===== config.mk =====
export PLATFORM = ihp-sg13g2
export DESIGN_NAME = hv_wdg_reg_scan
export DESIGN_NICKNAME = d
export VERILOG_FILES = /design/src/rtl/hv_pkg.sv /design/src/rtl/hv_crc8_calc.sv /design/src/rtl/hv_wdg_reg_scan.sv
export SDC_FILE = /design/constraint.sdc
export NUM_CORES = 1
export LEC_CHECK = 0
export BUFFER_PORTS_ARGS = -buffer_cell sg13g2_buf_2
export CORE_ASPECT_RATIO = 1.75
export CORE_MARGIN = 20
export CORE_UTILIZATION = 30
export CTS_CLUSTER_SIZE = 5
export DETAILED_ROUTE_END_ITERATION = 12
export SLEW_MARGIN = 25
export SYNTH_ARGS = -nofsm -noshare
export SYNTH_HDL_FRONTEND = slang
export SYNTH_HIERARCHICAL = 1
export SYNTH_SLANG_ARGS = --single-unit

===== constraint.sdc =====
create_clock -name i_clk -period 2.6 [get_ports i_clk]
set_input_delay 0.52 -clock i_clk [delete_from_list [all_inputs] [get_ports i_clk]]
set_output_delay 0.52 -clock i_clk [all_outputs]
set_load 0.01 [all_outputs]

===== src/rtl/hv_pkg.sv =====
// Shared definitions for the HV watchdog register scanner.
// Holds the scan FSM state encoding and the CRC-8 constants.
package hv_pkg;

    typedef enum logic [1:0] {
        ST_IDLE  = 2'd0,
        ST_WAIT  = 2'd1,
        ST_REQ   = 2'd2,
        ST_CHECK = 2'd3
    } scan_state_e;

    localparam logic [7:0] CRC8_POLY = 8'h07;
    localparam logic [7:0] CRC8_INIT = 8'h00;

endpackage


===== src/rtl/hv_crc8_calc.sv =====
// Combinational CRC-8 over a DW-bit word, MSB first.
// Polynomial and init value come from hv_pkg.
module hv_crc8_calc
    import hv_pkg::*;
#(
    parameter int DW = 8
) (
    input  logic [DW-1:0] data,
    output logic [7:0]    crc
);

    logic [7:0] acc;
    logic       fb;

    // Bit-serial CRC unrolled across the data word
    always_comb begin
        acc = CRC8_INIT;
        fb  = 1'b0;
        for (int i = DW - 1; i >= 0; i--) begin
            fb  = acc[7] ^ data[i];
            acc = {acc[6:0], 1'b0};
            if (fb) begin
                acc = acc ^ CRC8_POLY;
            end
        end
        crc = acc;
    end

endmodule


===== src/rtl/hv_wdg_reg_scan.sv =====
// Periodic register scanner: reads each address, checks stored CRC-8.
// Optional ack timeout enabled by macro HV_WDG_SCAN_TIMEOUT_EN.
module hv_wdg_reg_scan
    import hv_pkg::*;
#(
    parameter int REG_AW          = 7,
    parameter int REG_DW          = 8,
    parameter int REG_CRC_W       = 8,
    parameter int SCAN_ADDR_START = 'h00,
    parameter int SCAN_ADDR_END   = 'h3F,
    parameter int SCAN_PERIOD     = 1024,
    parameter int SCAN_TO         = 64
) (
    input  logic                 i_clk,
    input  logic                 i_rst,
    input  logic                 i_scan_en,
    input  logic                 i_err_clr,
    output logic                 o_wdg_scan_rac_rd_req,
    output logic [REG_AW-1:0]    o_wdg_scan_rac_addr,
    input  logic                 i_rac_wdg_scan_ack,
    input  logic [REG_DW-1:0]    i_rac_wdg_scan_data,
    input  logic [REG_CRC_W-1:0] i_rac_wdg_scan_crc,
    output logic                 o_scan_busy,
    output logic                 o_scan_done,
    output logic                 o_scan_crc_err,
    output logic [REG_AW-1:0]    o_scan_err_addr,
    output logic                 o_scan_to_err
);

    localparam int CNT_W = $clog2(SCAN_PERIOD + 1);
    localparam logic [REG_AW-1:0] A_START = REG_AW'(SCAN_ADDR_START);
    localparam logic [REG_AW-1:0] A_END   = REG_AW'(SCAN_ADDR_END);
    localparam logic [CNT_W-1:0]  P_LAST  = CNT_W'(SCAN_PERIOD - 1);

    scan_state_e          state_q, state_d;
    logic [CNT_W-1:0]     per_cnt;
    logic [REG_DW-1:0]    cap_data;
    logic [REG_CRC_W-1:0] cap_crc;
    logic [7:0]           crc_calc;
    logic                 ack_ok;
    logic                 to_hit;
    logic                 advance;
    logic                 last;
    logic                 done_d;
    logic                 mismatch;

    hv_crc8_calc #(.DW(REG_DW)) u_crc (
        .data (cap_data),
        .crc  (crc_calc)
    );

    assign ack_ok   = (state_q == ST_REQ) && o_wdg_scan_rac_rd_req
                      && i_rac_wdg_scan_ack;
    assign last     = (o_wdg_scan_rac_addr == A_END);
    assign advance  = (state_q == ST_CHECK) || to_hit;
    assign mismatch = (state_q == ST_CHECK)
                      && (REG_CRC_W'(crc_calc) != cap_crc);

`ifdef HV_WDG_SCAN_TIMEOUT_EN
    localparam int TO_W = $clog2(SCAN_TO + 1);
    localparam logic [TO_W-1:0] TO_LAST = TO_W'(SCAN_TO - 1);

    logic [TO_W-1:0] to_cnt;

    assign to_hit = (state_q == ST_REQ) && o_wdg_scan_rac_rd_req
                    && !i_rac_wdg_scan_ack && (to_cnt == TO_LAST);

    // Count cycles the request has been outstanding without ack
    always_ff @(posedge i_clk or posedge i_rst) begin
        if (i_rst) begin
            to_cnt        <= '0;
            o_scan_to_err <= 1'b0;
        end else begin
            if ((state_q == ST_REQ) && o_wdg_scan_rac_rd_req && !to_hit)
                to_cnt <= to_cnt + 1'b1;
            else
                to_cnt <= '0;
            if (to_hit)
                o_scan_to_err <= 1'b1;
            else if (i_err_clr)
                o_scan_to_err <= 1'b0;
        end
    end
`else
    assign to_hit        = 1'b0;
    assign o_scan_to_err = 1'b0;
`endif

    // State register
    always_ff @(posedge i_clk or posedge i_rst) begin
        if (i_rst)
            state_q <= ST_IDLE;
        else
            state_q <= state_d;
    end

    // Next-state logic and end-of-pass detection
    always_comb begin
        state_d = state_q;
        done_d  = 1'b0;
        unique case (state_q)
            ST_IDLE: begin
                if (i_scan_en)
                    state_d = ST_WAIT;
            end
            ST_WAIT: begin
                if (!i_scan_en)
                    state_d = ST_IDLE;
                else if (per_cnt == P_LAST)
                    state_d = ST_REQ;
            end
            ST_REQ: begin
                if (ack_ok)
                    state_d = ST_CHECK;
            end
            ST_CHECK: ;
            default: state_d = ST_IDLE;
        endcase
        if (advance) begin
            if (!i_scan_en)
                state_d = ST_IDLE;
            else if (last) begin
                state_d = ST_WAIT;
                done_d  = 1'b1;
            end else
                state_d = ST_REQ;
        end
    end

    // Datapath: counters, pointer, captures and registered outputs
    always_ff @(posedge i_clk or posedge i_rst) begin
        if (i_rst) begin
            per_cnt               <= '0;
            o_wdg_scan_rac_addr   <= '0;
            o_wdg_scan_rac_rd_req <= 1'b0;
            cap_data              <= '0;
            cap_crc               <= '0;
            o_scan_busy           <= 1'b0;
            o_scan_done           <= 1'b0;
            o_scan_crc_err        <= 1'b0;
            o_scan_err_addr       <= '0;
        end else begin
            if (state_q == ST_WAIT && state_d == ST_WAIT)
                per_cnt <= per_cnt + 1'b1;
            else
                per_cnt <= '0;

            if (state_q == ST_IDLE && i_scan_en)
                o_wdg_scan_rac_addr <= A_START;
            else if (advance)
                o_wdg_scan_rac_addr <= last ? A_START
                                       : o_wdg_scan_rac_addr + 1'b1;

            o_wdg_scan_rac_rd_req <= (state_q == ST_REQ) && !ack_ok
                                     && !to_hit;

            if (ack_ok) begin
                cap_data <= i_rac_wdg_scan_data;
                cap_crc  <= i_rac_wdg_scan_crc;
            end

            o_scan_busy <= (state_d != ST_IDLE);
            o_scan_done <= done_d;

            if (mismatch)
                o_scan_crc_err <= 1'b1;
            else if (i_err_clr)
                o_scan_crc_err <= 1'b0;

            if (mismatch && (!o_scan_crc_err || i_err_clr))
                o_scan_err_addr <= o_wdg_scan_rac_addr;
            else if (i_err_clr)
                o_scan_err_addr <= '0;
        end
    end

endmodule

==> flow_summary.ini, run 1 <==
[global_route]
busiest_layer = Metal2
grt_pass1_wl_um = 10220
grt_util_metal4 = 0
grt_max_degree = 9
track_usage = 0.03947
grt-ovfl-total = 0
antenna_found_initial = 0
use_metal3 = 0.05768
grt_pass1_vias = 1646
gr-usage-metal2 = 0.1060

[finish]
final_cells = 255
final_layout_size_suffix_gt1_frac = 0.1961
fin_nets = 277
design_area_um2 = 4541
fin_util = 0.3566
nFillCells = 824
final_cell_mix = dfrbpq_1 (47), buf_2 (39), nand2_1 (18)
final_common_cell = dfrbpq_1
area_growth_pct = 14.61
antenna_cells = 0

[clocking]
post-cts-setup-buffers = 0
clk_pin_slew_ns = 0.03
cts_root_buf = buf_8
cts_resized = 0
hold_buffers = 0
cts_tree = built
insertion_delay_ns = 0.17
htreeDepth = 3
numCtsBuffers = 9
cts_buffer_depth = 2
clock-sinks = 47

[yosys]
ys_types = 25
synth_seq_cells = 47
yosysSeqAreaShare = 0.5810
synth_nets = 225
synthCells = 204
netlist_area_um2 = 3963
yosysWarnings = 4
postSynthAreaPerCell_um2 = 19.42

[timing]
fin_skew_ns = 0.001916
tightest_slew_ns = 0.4418
drv_slew = 0
slew_headroom = 0.8238
setup_viol = 0
min_period_ns = 1.471
period_share = 0.5656
tns_ns = 0
timing.final.ws_setup_ns = 1.129
rsz0062_at_grt = false
timing.fmax_mhz = 680.0
finalHoldViolCount = 0
drv_fanout = 0

[flow_run]
drv_cap = 0

[detailed_routing]
wl_um = 6322
vias = 1458
drtAntennaViolNets = 0
via_per_inst = 5.718
drc = 0
drt_iter0_markers = 64
drtPass1Iterations = 4
post_drt_wl_per_cell_um = 24.79

[die]
pin_count = 40
fp.dieH_um = 192.0
tap_cells = 0
row_count = 39
initial_core_util = 0.3111
dieArea_um2 = 24370
core_um2 = 12740
die_w_um = 126.9

[worst_hold_path]
hold_path.class = reg2reg

[setup_path]
critical_path_class = reg2reg
path_max_fanout = 7
required_ns = 2.64
startpoint_type = register
end_kind = register
r2r_setup_slack_ns = 1.13
cp.arrival_ns = 1.51

[outcome]
status = complete, no violations

[place]
postPlaceCellArea_um2 = 4324
place_ws_ns = 1.098
gp_congestion = 0.5018
port_buffers = 38
hpwl_um = 5112
dp_cells = 245

[power]
p_leak_nw = 532.0
peakVddDrop_mv = 2.791
power_density_nw_per_um2 = 319.5
==> layer usage <==
layer | vias up | wire (um)
Metal2 | 625 | 3664
Metal1 | 820 | -
Metal5 | - | 0
Metal3 | 13 | 2599
Metal4 | 0 | 57
==> worst paths after layout <==
path / from / end / cells past startpoint
hold reg to reg: o_scan_err_addr[6] / o_scan_err_addr[6] / 2
hold / removal: o_scan_err_addr[6] / o_scan_err_addr[6] / 2
setup reg to reg: cap_data[6] / o_scan_err_addr[2] / 7
max in group asynchronous: i_rst / cap_crc[5] / 4
min in group asynchronous: i_rst / per_cnt[5] / 2
setup / recovery: cap_data[6] / o_scan_err_addr[2] / 7
==> final cells by class <==
class / count / area (um^2) / share of cell area
Clock buffer: 9 / 212.3 / 0.04674
Clock inverter: 1 / 5.443 / 0.001199
Inverter: 15 / 81.65 / 0.01798
Multi-Input combinational cell: 133 / 1506 / 0.3316
Sequential cell: 47 / 2302 / 0.5070
Tie cell: 1 / 7.258 / 0.001598
Timing Repair Buffer: 49 / 426.4 / 0.09389
==> report_power, final <==
group	total [W]	switching, W	internal [W]
clock network	0.000424	0.000168	0.000255
logic	0.0000409	0.0000265	0.0000144
registers	0.000986	0.00000238	0.000984
total	0.00145	0.000197	0.00125
==> cell usage after synthesis, drive strengths merged <==
cell | instances | area (um^2)
xor2 | 14 | 203.2
and4 | 1 | 14.52
nor2 | 14 | 105.2
buf | 8 | 65.32
nand3 | 8 | 72.58
nor2b | 3 | 27.22
o21ai | 11 | 99.79
nor4 | 2 | 21.77
nand4 | 1 | 10.89
inv | 15 | 81.65
nand2 | 18 | 130.6
nand3b | 1 | 12.70
a221oi | 1 | 14.52
and2 | 3 | 27.22
xnor2 | 16 | 232.2
a21oi | 13 | 117.9
and3 | 2 | 25.40
dfrbpq | 47 | 2302
a21o | 3 | 38.10
mux2 | 16 | 290.3
tielo | 1 | 7.258
nor3 | 6 | 61.69
==> logic make-up after synthesis <==
kind of cell / Yosys count / synth area share
xor+xnor: 30 / 0.1099
compound gates: 28 / 0.06822
mux: 16 / 0.07326
flops: 47 / 0.5810
simple gates: 59 / 0.1287
buf+inv: 23 / 0.03709
other cells: 1 / 0.001832
==> stage by stage <==
step                hold slack (ns)  power [W]
floorplan                    0.2719   0.001018
global placement             0.2873   0.001036
detailed placement           0.2895   0.001037
CTS                          0.3008   0.001463
global route                 0.3220   0.001491
finish                       0.2991   0.001451
==> worst max-delay path: stages (launching register included) <==
cell,delay [ns]
dfrbpq_1,0.21
xnor2_1,0.19
xnor2_1,0.13
xor2_1,0.12
nor4_1,0.22
a21oi_1,0.13
a21o_1,0.22
o21ai_1,0.11
==> state kept, by name, indices dropped and copies added, names as in the netlist <==
register / count
o_wdg_scan_rac_addr: 7
o_scan_busy: 1
o_wdg_scan_rac_rd_req: 1
o_scan_crc_err: 1
o_scan_done: 1
per_cnt: 11
cap_crc: 8
o_scan_err_addr: 7
cap_data: 8
state_q: 2
Power figures use the tool's default switching activity.
==> run 2, diff against run 1 <==
==> constraint.sdc (replaced) <==
create_clock -name i_clk -period 1.47 [get_ports i_clk]
set_input_delay 0.294 -clock i_clk [delete_from_list [all_inputs] [get_ports i_clk]]
set_output_delay 0.294 -clock i_clk [all_outputs]
set_load 0.01 [all_outputs]
==> run 2 against run 1 <==
Sequential share of layout area fell by 1.3 points. Clock power rose by 77%. Die area did not move. Critical path depth did not move. Register-to-register slack got worse by 1.0 ns. Non-clock buffer count rose by 6. Via count rose by 3.2%. Fmax rose by 9.8%. First-iteration DRC count fell by 1.6%. Total power rose by 77%. Wire length rose by 5.6%. Largest cell class unchanged. Highest routed layer unchanged.
==> flow_summary.ini, run 2 (synthesized netlist as in run 1, its figures left out) <==
[setup_path]
path_common_cell = xnor2_1
end_kind = register
path_depth = 7
max_stage_delay_ns = 0.21
path_max_fanout = 7
startpoint_type = register
worstReg2RegEnd = o_scan_err_addr[4]
r2r_setup_slack_ns = 0.13
worstSetupStartpoint = cap_data[3]
cp_num_buf_inv = 0
crit_slowest_cell = dfrbpq_2
r2r_start = cap_data[3]
cp.arrival_ns = 1.38
required_ns = 1.51
rr_worst_depth = 7
endpoint = o_scan_err_addr[4]
path_cells = xnor2_1, xnor2_1, xor2_1, nor4_2, a21oi_2, a21o_2, o21ai_1
cp_top_family = XOR/XNOR gates
critical_path_class = reg2reg

[worst_hold_path]
hold_path.class = reg2reg

[finish]
final_common_cell = dfrbpq_1
antenna_cells = 0
largest_register_ffs = 11
top_register = per_cnt
final_cell_mix = dfrbpq_1 (44), buf_2 (42), nand2_1 (18)
fin_util = 0.3667
fin_nets = 283
final_layout_size_suffix_gt1_frac = 0.2490
area_growth_pct = 17.86
top_regs = per_cnt (11), cap_crc (8), cap_data (8)

[clocking]
numCtsBuffers = 9
clk_pin_slew_ns = 0.03
clock-sinks = 47
htreeDepth = 3
cts_tree = built
cts_buffer_depth = 2
insertion_delay_ns = 0.17
cts_root_buf = buf_8

[detailed_routing]
wl_um = 6678
drtAntennaViolNets = 0
via_per_inst = 5.762
vias = 1504
drt_iter0_markers = 63
drtPass1Iterations = 4
post_drt_wl_per_cell_um = 25.59
drc = 0

[timing]
min_period_ns = 1.340
timing.fmax_mhz = 746.5
drv_fanout = 0
slew_headroom = 0.9041
timing.final.ws_setup_ns = 0.1304
setup_viol = 0
drv_slew = 0
fin_skew_ns = 0.004184
period_share = 0.9113
finalHoldViolCount = 0
tightest_slew_ns = 0.2404

[die]
pin_count = 40
die_w_um = 126.9
tap_cells = 0
core_um2 = 12740
row_count = 39
initial_core_util = 0.3111
dieArea_um2 = 24370
fp.dieH_um = 192.0

[outcome]
status = complete, no violations

[place]
hpwl_um = 5275
place_ws_ns = -0.005621
gp_congestion = 0.4988
port_buffers = 38

[power]
power_density_nw_per_um2 = 551.0
peakVddDrop_mv = 4.203
p_leak_nw = 524.1

[flow_run]
drv_cap = 0

[global_route]
grt-ovfl-total = 0
antenna_found_initial = 0
grt_pass1_vias = 1541
grt_pass1_wl_um = 10340
track_usage = 0.04082
grt_max_degree = 9
## run 2: cell count changes in the layout (fill, tap and decap cells not counted), sizes merged
cell  previous run  this run
buf             58        64
## run 2: metrics by stage
stage | instance area, um^2 | hold slack (ns) | total power (W) | TNS [ns] | instances
2_1_floorplan | 3963 | 0.2719 | 0.001801 | 0 | 204
3_3_place_gp | 4385 | 0.2882 | 0.001838 | 0 | 247
3_5_place_dp | 4385 | 0.2888 | 0.001840 | -0.005944 | 247
4_1_cts | 4643 | 0.2917 | 0.002598 | 0 | 259
5_1_grt | 4670 | 0.2848 | 0.002644 | -0.01328 | 261
6_report | 4670 | 0.2948 | 0.002573 | 0 | 261
## run 2: worst min path at each step
stage	startpoint	to	slack, ns	cells past startpoint
after floorplan	per_cnt[10]	per_cnt[10]	0.27	1
after global placement	o_scan_err_addr[2]	o_scan_err_addr[2]	0.29	2
after detailed placement	per_cnt[10]	per_cnt[10]	0.29	1
after CTS	i_rac_wdg_scan_data[7]	cap_data[7]	0.29	2
after global routing	i_rac_wdg_scan_data[7]	cap_data[7]	0.28	2
final	o_scan_err_addr[1]	o_scan_err_addr[1]	0.29	2
## run 2: final cells by class
class | instances | area (um^2)
Timing Repair Buffer | 55 | 520.7
Inverter | 15 | 81.65
Clock buffer | 9 | 212.3
Fill cell | 824 | 8067
Tie cell | 1 | 7.258
Multi-Input combinational cell | 133 | 1535
Sequential cell | 47 | 2308
Clock inverter | 1 | 5.443
## run 2: tightest hold or removal path, cell delays in order (launching register included)
cell,delay [ns]
dfrbpq_1,0.17
inv_1,0.04
o21ai_1,0.05
## run 2: report_power, final
group          internal [W]  switching (W)  total [W]
clock network      0.000451       0.000298   0.000750
logic             0.0000301      0.0000451  0.0000752
registers           0.00174     0.00000692    0.00175
## run 2: metal layers
metal | track usage | vias to the layer above | wire [um] | share of wire
Metal3 | 0.05635 | 17 | 2687 | 0.40
Metal2 | 0.1139 | 657 | 3847 | 0.58
Metal1 | - | 830 | - | -
Metal4 | 0 | 0 | 142 | 0.021
Metal5 | 0 | - | 0 | 0
## run 2: repair_timing
action	in CTS	in global routing
hold endpoints to repair	0	0
hold buffers	0	0
gates resized for setup	2	5
pin swaps	2	10
setup buffers	2	2
cloned	0	0
setup endpoints to repair	7	7
==> run 3, diff against run 2 <==
==> constraint.sdc (replaced) <==
create_clock -name i_clk -period 1.36 [get_ports i_clk]
set_input_delay 0.272 -clock i_clk [delete_from_list [all_inputs] [get_ports i_clk]]
set_output_delay 0.272 -clock i_clk [all_outputs]
set_load 0.01 [all_outputs]
==> run 3 against run 2 <==
Clock power increased by 8.4%. Hold slack lost 0.0076 ns. Setup slack got worse by 0.12 ns. Sequential power is 8% higher.
==> flow_summary.ini, run 3 (synthesized netlist as in run 1, its figures left out) <==
[die]
dieArea_um2 = 24370
fp.dieH_um = 192.0
pin_count = 40
initial_core_util = 0.3111
tap_cells = 0
row_count = 39
die_w_um = 126.9
core_um2 = 12740

[finish]
final_layout_size_suffix_gt1_frac = 0.2234
final_cells = 273
final_common_cell = dfrbpq_1
top_regs = per_cnt (11), cap_crc (8), cap_data (8)
design_area_um2 = 4743
area_growth_pct = 19.69
fin_nets = 295
top_register = per_cnt
largest_register_ffs = 11
final_cell_mix = dfrbpq_1 (46), buf_2 (43), buf_1 (22), nand2_1 (18)
antenna_cells = 0

[power]
power_density_nw_per_um2 = 586.9
peakVddDrop_mv = 4.860
p_leak_nw = 521.9

[timing]
holdWs_ns = 0.2872
drv_fanout = 0
period_share = 0.9892
finalHoldViolCount = 0
drv_slew = 0
min_period_ns = 1.345
timing.fmax_mhz = 743.3
setup_viol = 0
tightest_slew_ns = 0.2284
rsz0062_at_grt = true
fin_skew_ns = 0.001253
slew_headroom = 0.9089

[global_route]
grt_pass1_vias = 1664
antenna_found_initial = 0
grt_pass1_wl_um = 10570
use_metal3 = 0.05724
gr-usage-metal2 = 0.1135
grt_max_degree = 9
grt-ovfl-total = 0
grt_util_metal4 = 0
track_usage = 0.04099
busiest_layer = Metal2

[place]
hpwl_um = 5236
dp_cells = 258
gp_congestion = 0.4986
port_buffers = 38
postPlaceCellArea_um2 = 4456

[clocking]
clk_pin_slew_ns = 0.03
clock-sinks = 47
numCtsBuffers = 9
cts_buffer_depth = 2
insertion_delay_ns = 0.17
cts_tree = built
cts_root_buf = buf_8
htreeDepth = 3
hold_buffers = 0

[detailed_routing]
wl_metal3_um = 2605
drc = 0
drtPass1Iterations = 4
metal2Wirelength_um = 3890
wl_metal4_um = 59
wl_um = 6556
drtAntennaViolNets = 0
vias = 1496
via_per_inst = 5.480
post_drt_wl_per_cell_um = 24.01
drt_iter0_markers = 64

[setup_path]
cp.arrival_ns = 1.38
r2r_setup_slack_ns = 0.01
required_ns = 1.40
path_common_cell = xnor2_1
critical_path_class = reg2reg
crit_slowest_cell = dfrbpq_2
end_kind = register
max_stage_delay_ns = 0.19
startpoint_type = register
path_cells = xnor2_1, buf_1, xnor2_1, xor2_1, nor4_2, a21oi_2, a21o_2, o21ai_1
path_max_fanout = 7

[outcome]
status = complete, no violations

[worst_hold_path]
hold_path.class = in2reg

[flow_run]
drv_cap = 0
-- run 3: cell count changes in the layout (fill, tap and decap cells not counted) --
| cell | change |
|---|---|
| dfrbpq_1 | +2 |
| buf_1 | +14 |
| buf_8 | +1 |
| dfrbpq_2 | -2 |
| buf_4 | -4 |
| buf_2 | +1 |
-- run 3: stage by stage --
| step | setup TNS (ns) | power (W) | util | setup WS (ns) |
|---|---|---|---|---|
| 4_1_cts | 0 | 0.002804 | 0.3695 | 0.01066 |
| 2_1_floorplan | 0 | 0.001947 | - | 0.04644 |
| 3_5_place_dp | -0.5832 | 0.001987 | 0.3499 | -0.09195 |
| 3_3_place_gp | -0.2063 | 0.001986 | 0.3499 | -0.03352 |
| 6_report | 0 | 0.002784 | 0.3724 | 0.01474 |
| 5_1_grt | -0.5506 | 0.002861 | 0.3724 | -0.09879 |
-- run 3: worst paths after layout --
path,from,to,cells past startpoint
max,cap_data[6],o_scan_err_addr[5],8
min,i_rac_wdg_scan_crc[7],cap_crc[7],2
max reg2reg,cap_data[6],o_scan_err_addr[5],8
min reg2reg,o_scan_err_addr[0],o_scan_err_addr[0],2
max in group asynchronous,i_rst,cap_crc[0],4
min in group asynchronous,i_rst,per_cnt[7],2
-- run 3: metal layers --
metal / up-vias / share of wire
Metal3: 16 / 0.40
Metal4: 0 / 0.0090
Metal1: 853 / -
Metal5: - / 0
Metal2: 627 / 0.59
-- run 3: critical path: cells and delay by family, from the launching register on --
family / cells / cell delay [ns]
AO/OA/AOI/OAI: 3 / 0.39
XOR/XNOR: 3 / 0.34
buffers and inverters: 1 / 0.10
flip-flops: 1 / 0.19
AND/OR/NAND/NOR: 1 / 0.19
-- run 3: power breakdown --
| group | internal, W | switching, W | total [W] |
|---|---|---|---|
| Sequential | 0.00188 | 0.00000683 | 0.00189 |
| Combinational | 0.0000324 | 0.0000494 | 0.0000818 |
| Clock | 0.000488 | 0.000325 | 0.000813 |
| Total | 0.00240 | 0.000381 | 0.00278 |
-- run 3: timing repair --
| item | 4_1_cts | 5_1_grt |
|---|---|---|
| resized for setup | 3 | 2 |
| pin swaps | 3 | 7 |
| setup buffers | 1 | 4 |
| setup endpoints to repair | 7 | 7 |
-- run 3: area by class of cell --
cell class	instances	area (um^2)
clock inverters	1	5.443
multi-input cells	133	1535
repair buffers	67	596.9
fillers	814	7994
flip-flops and latches	47	2304
inverters	15	81.65
tie cells	1	7.258
clock buffers	9	212.3
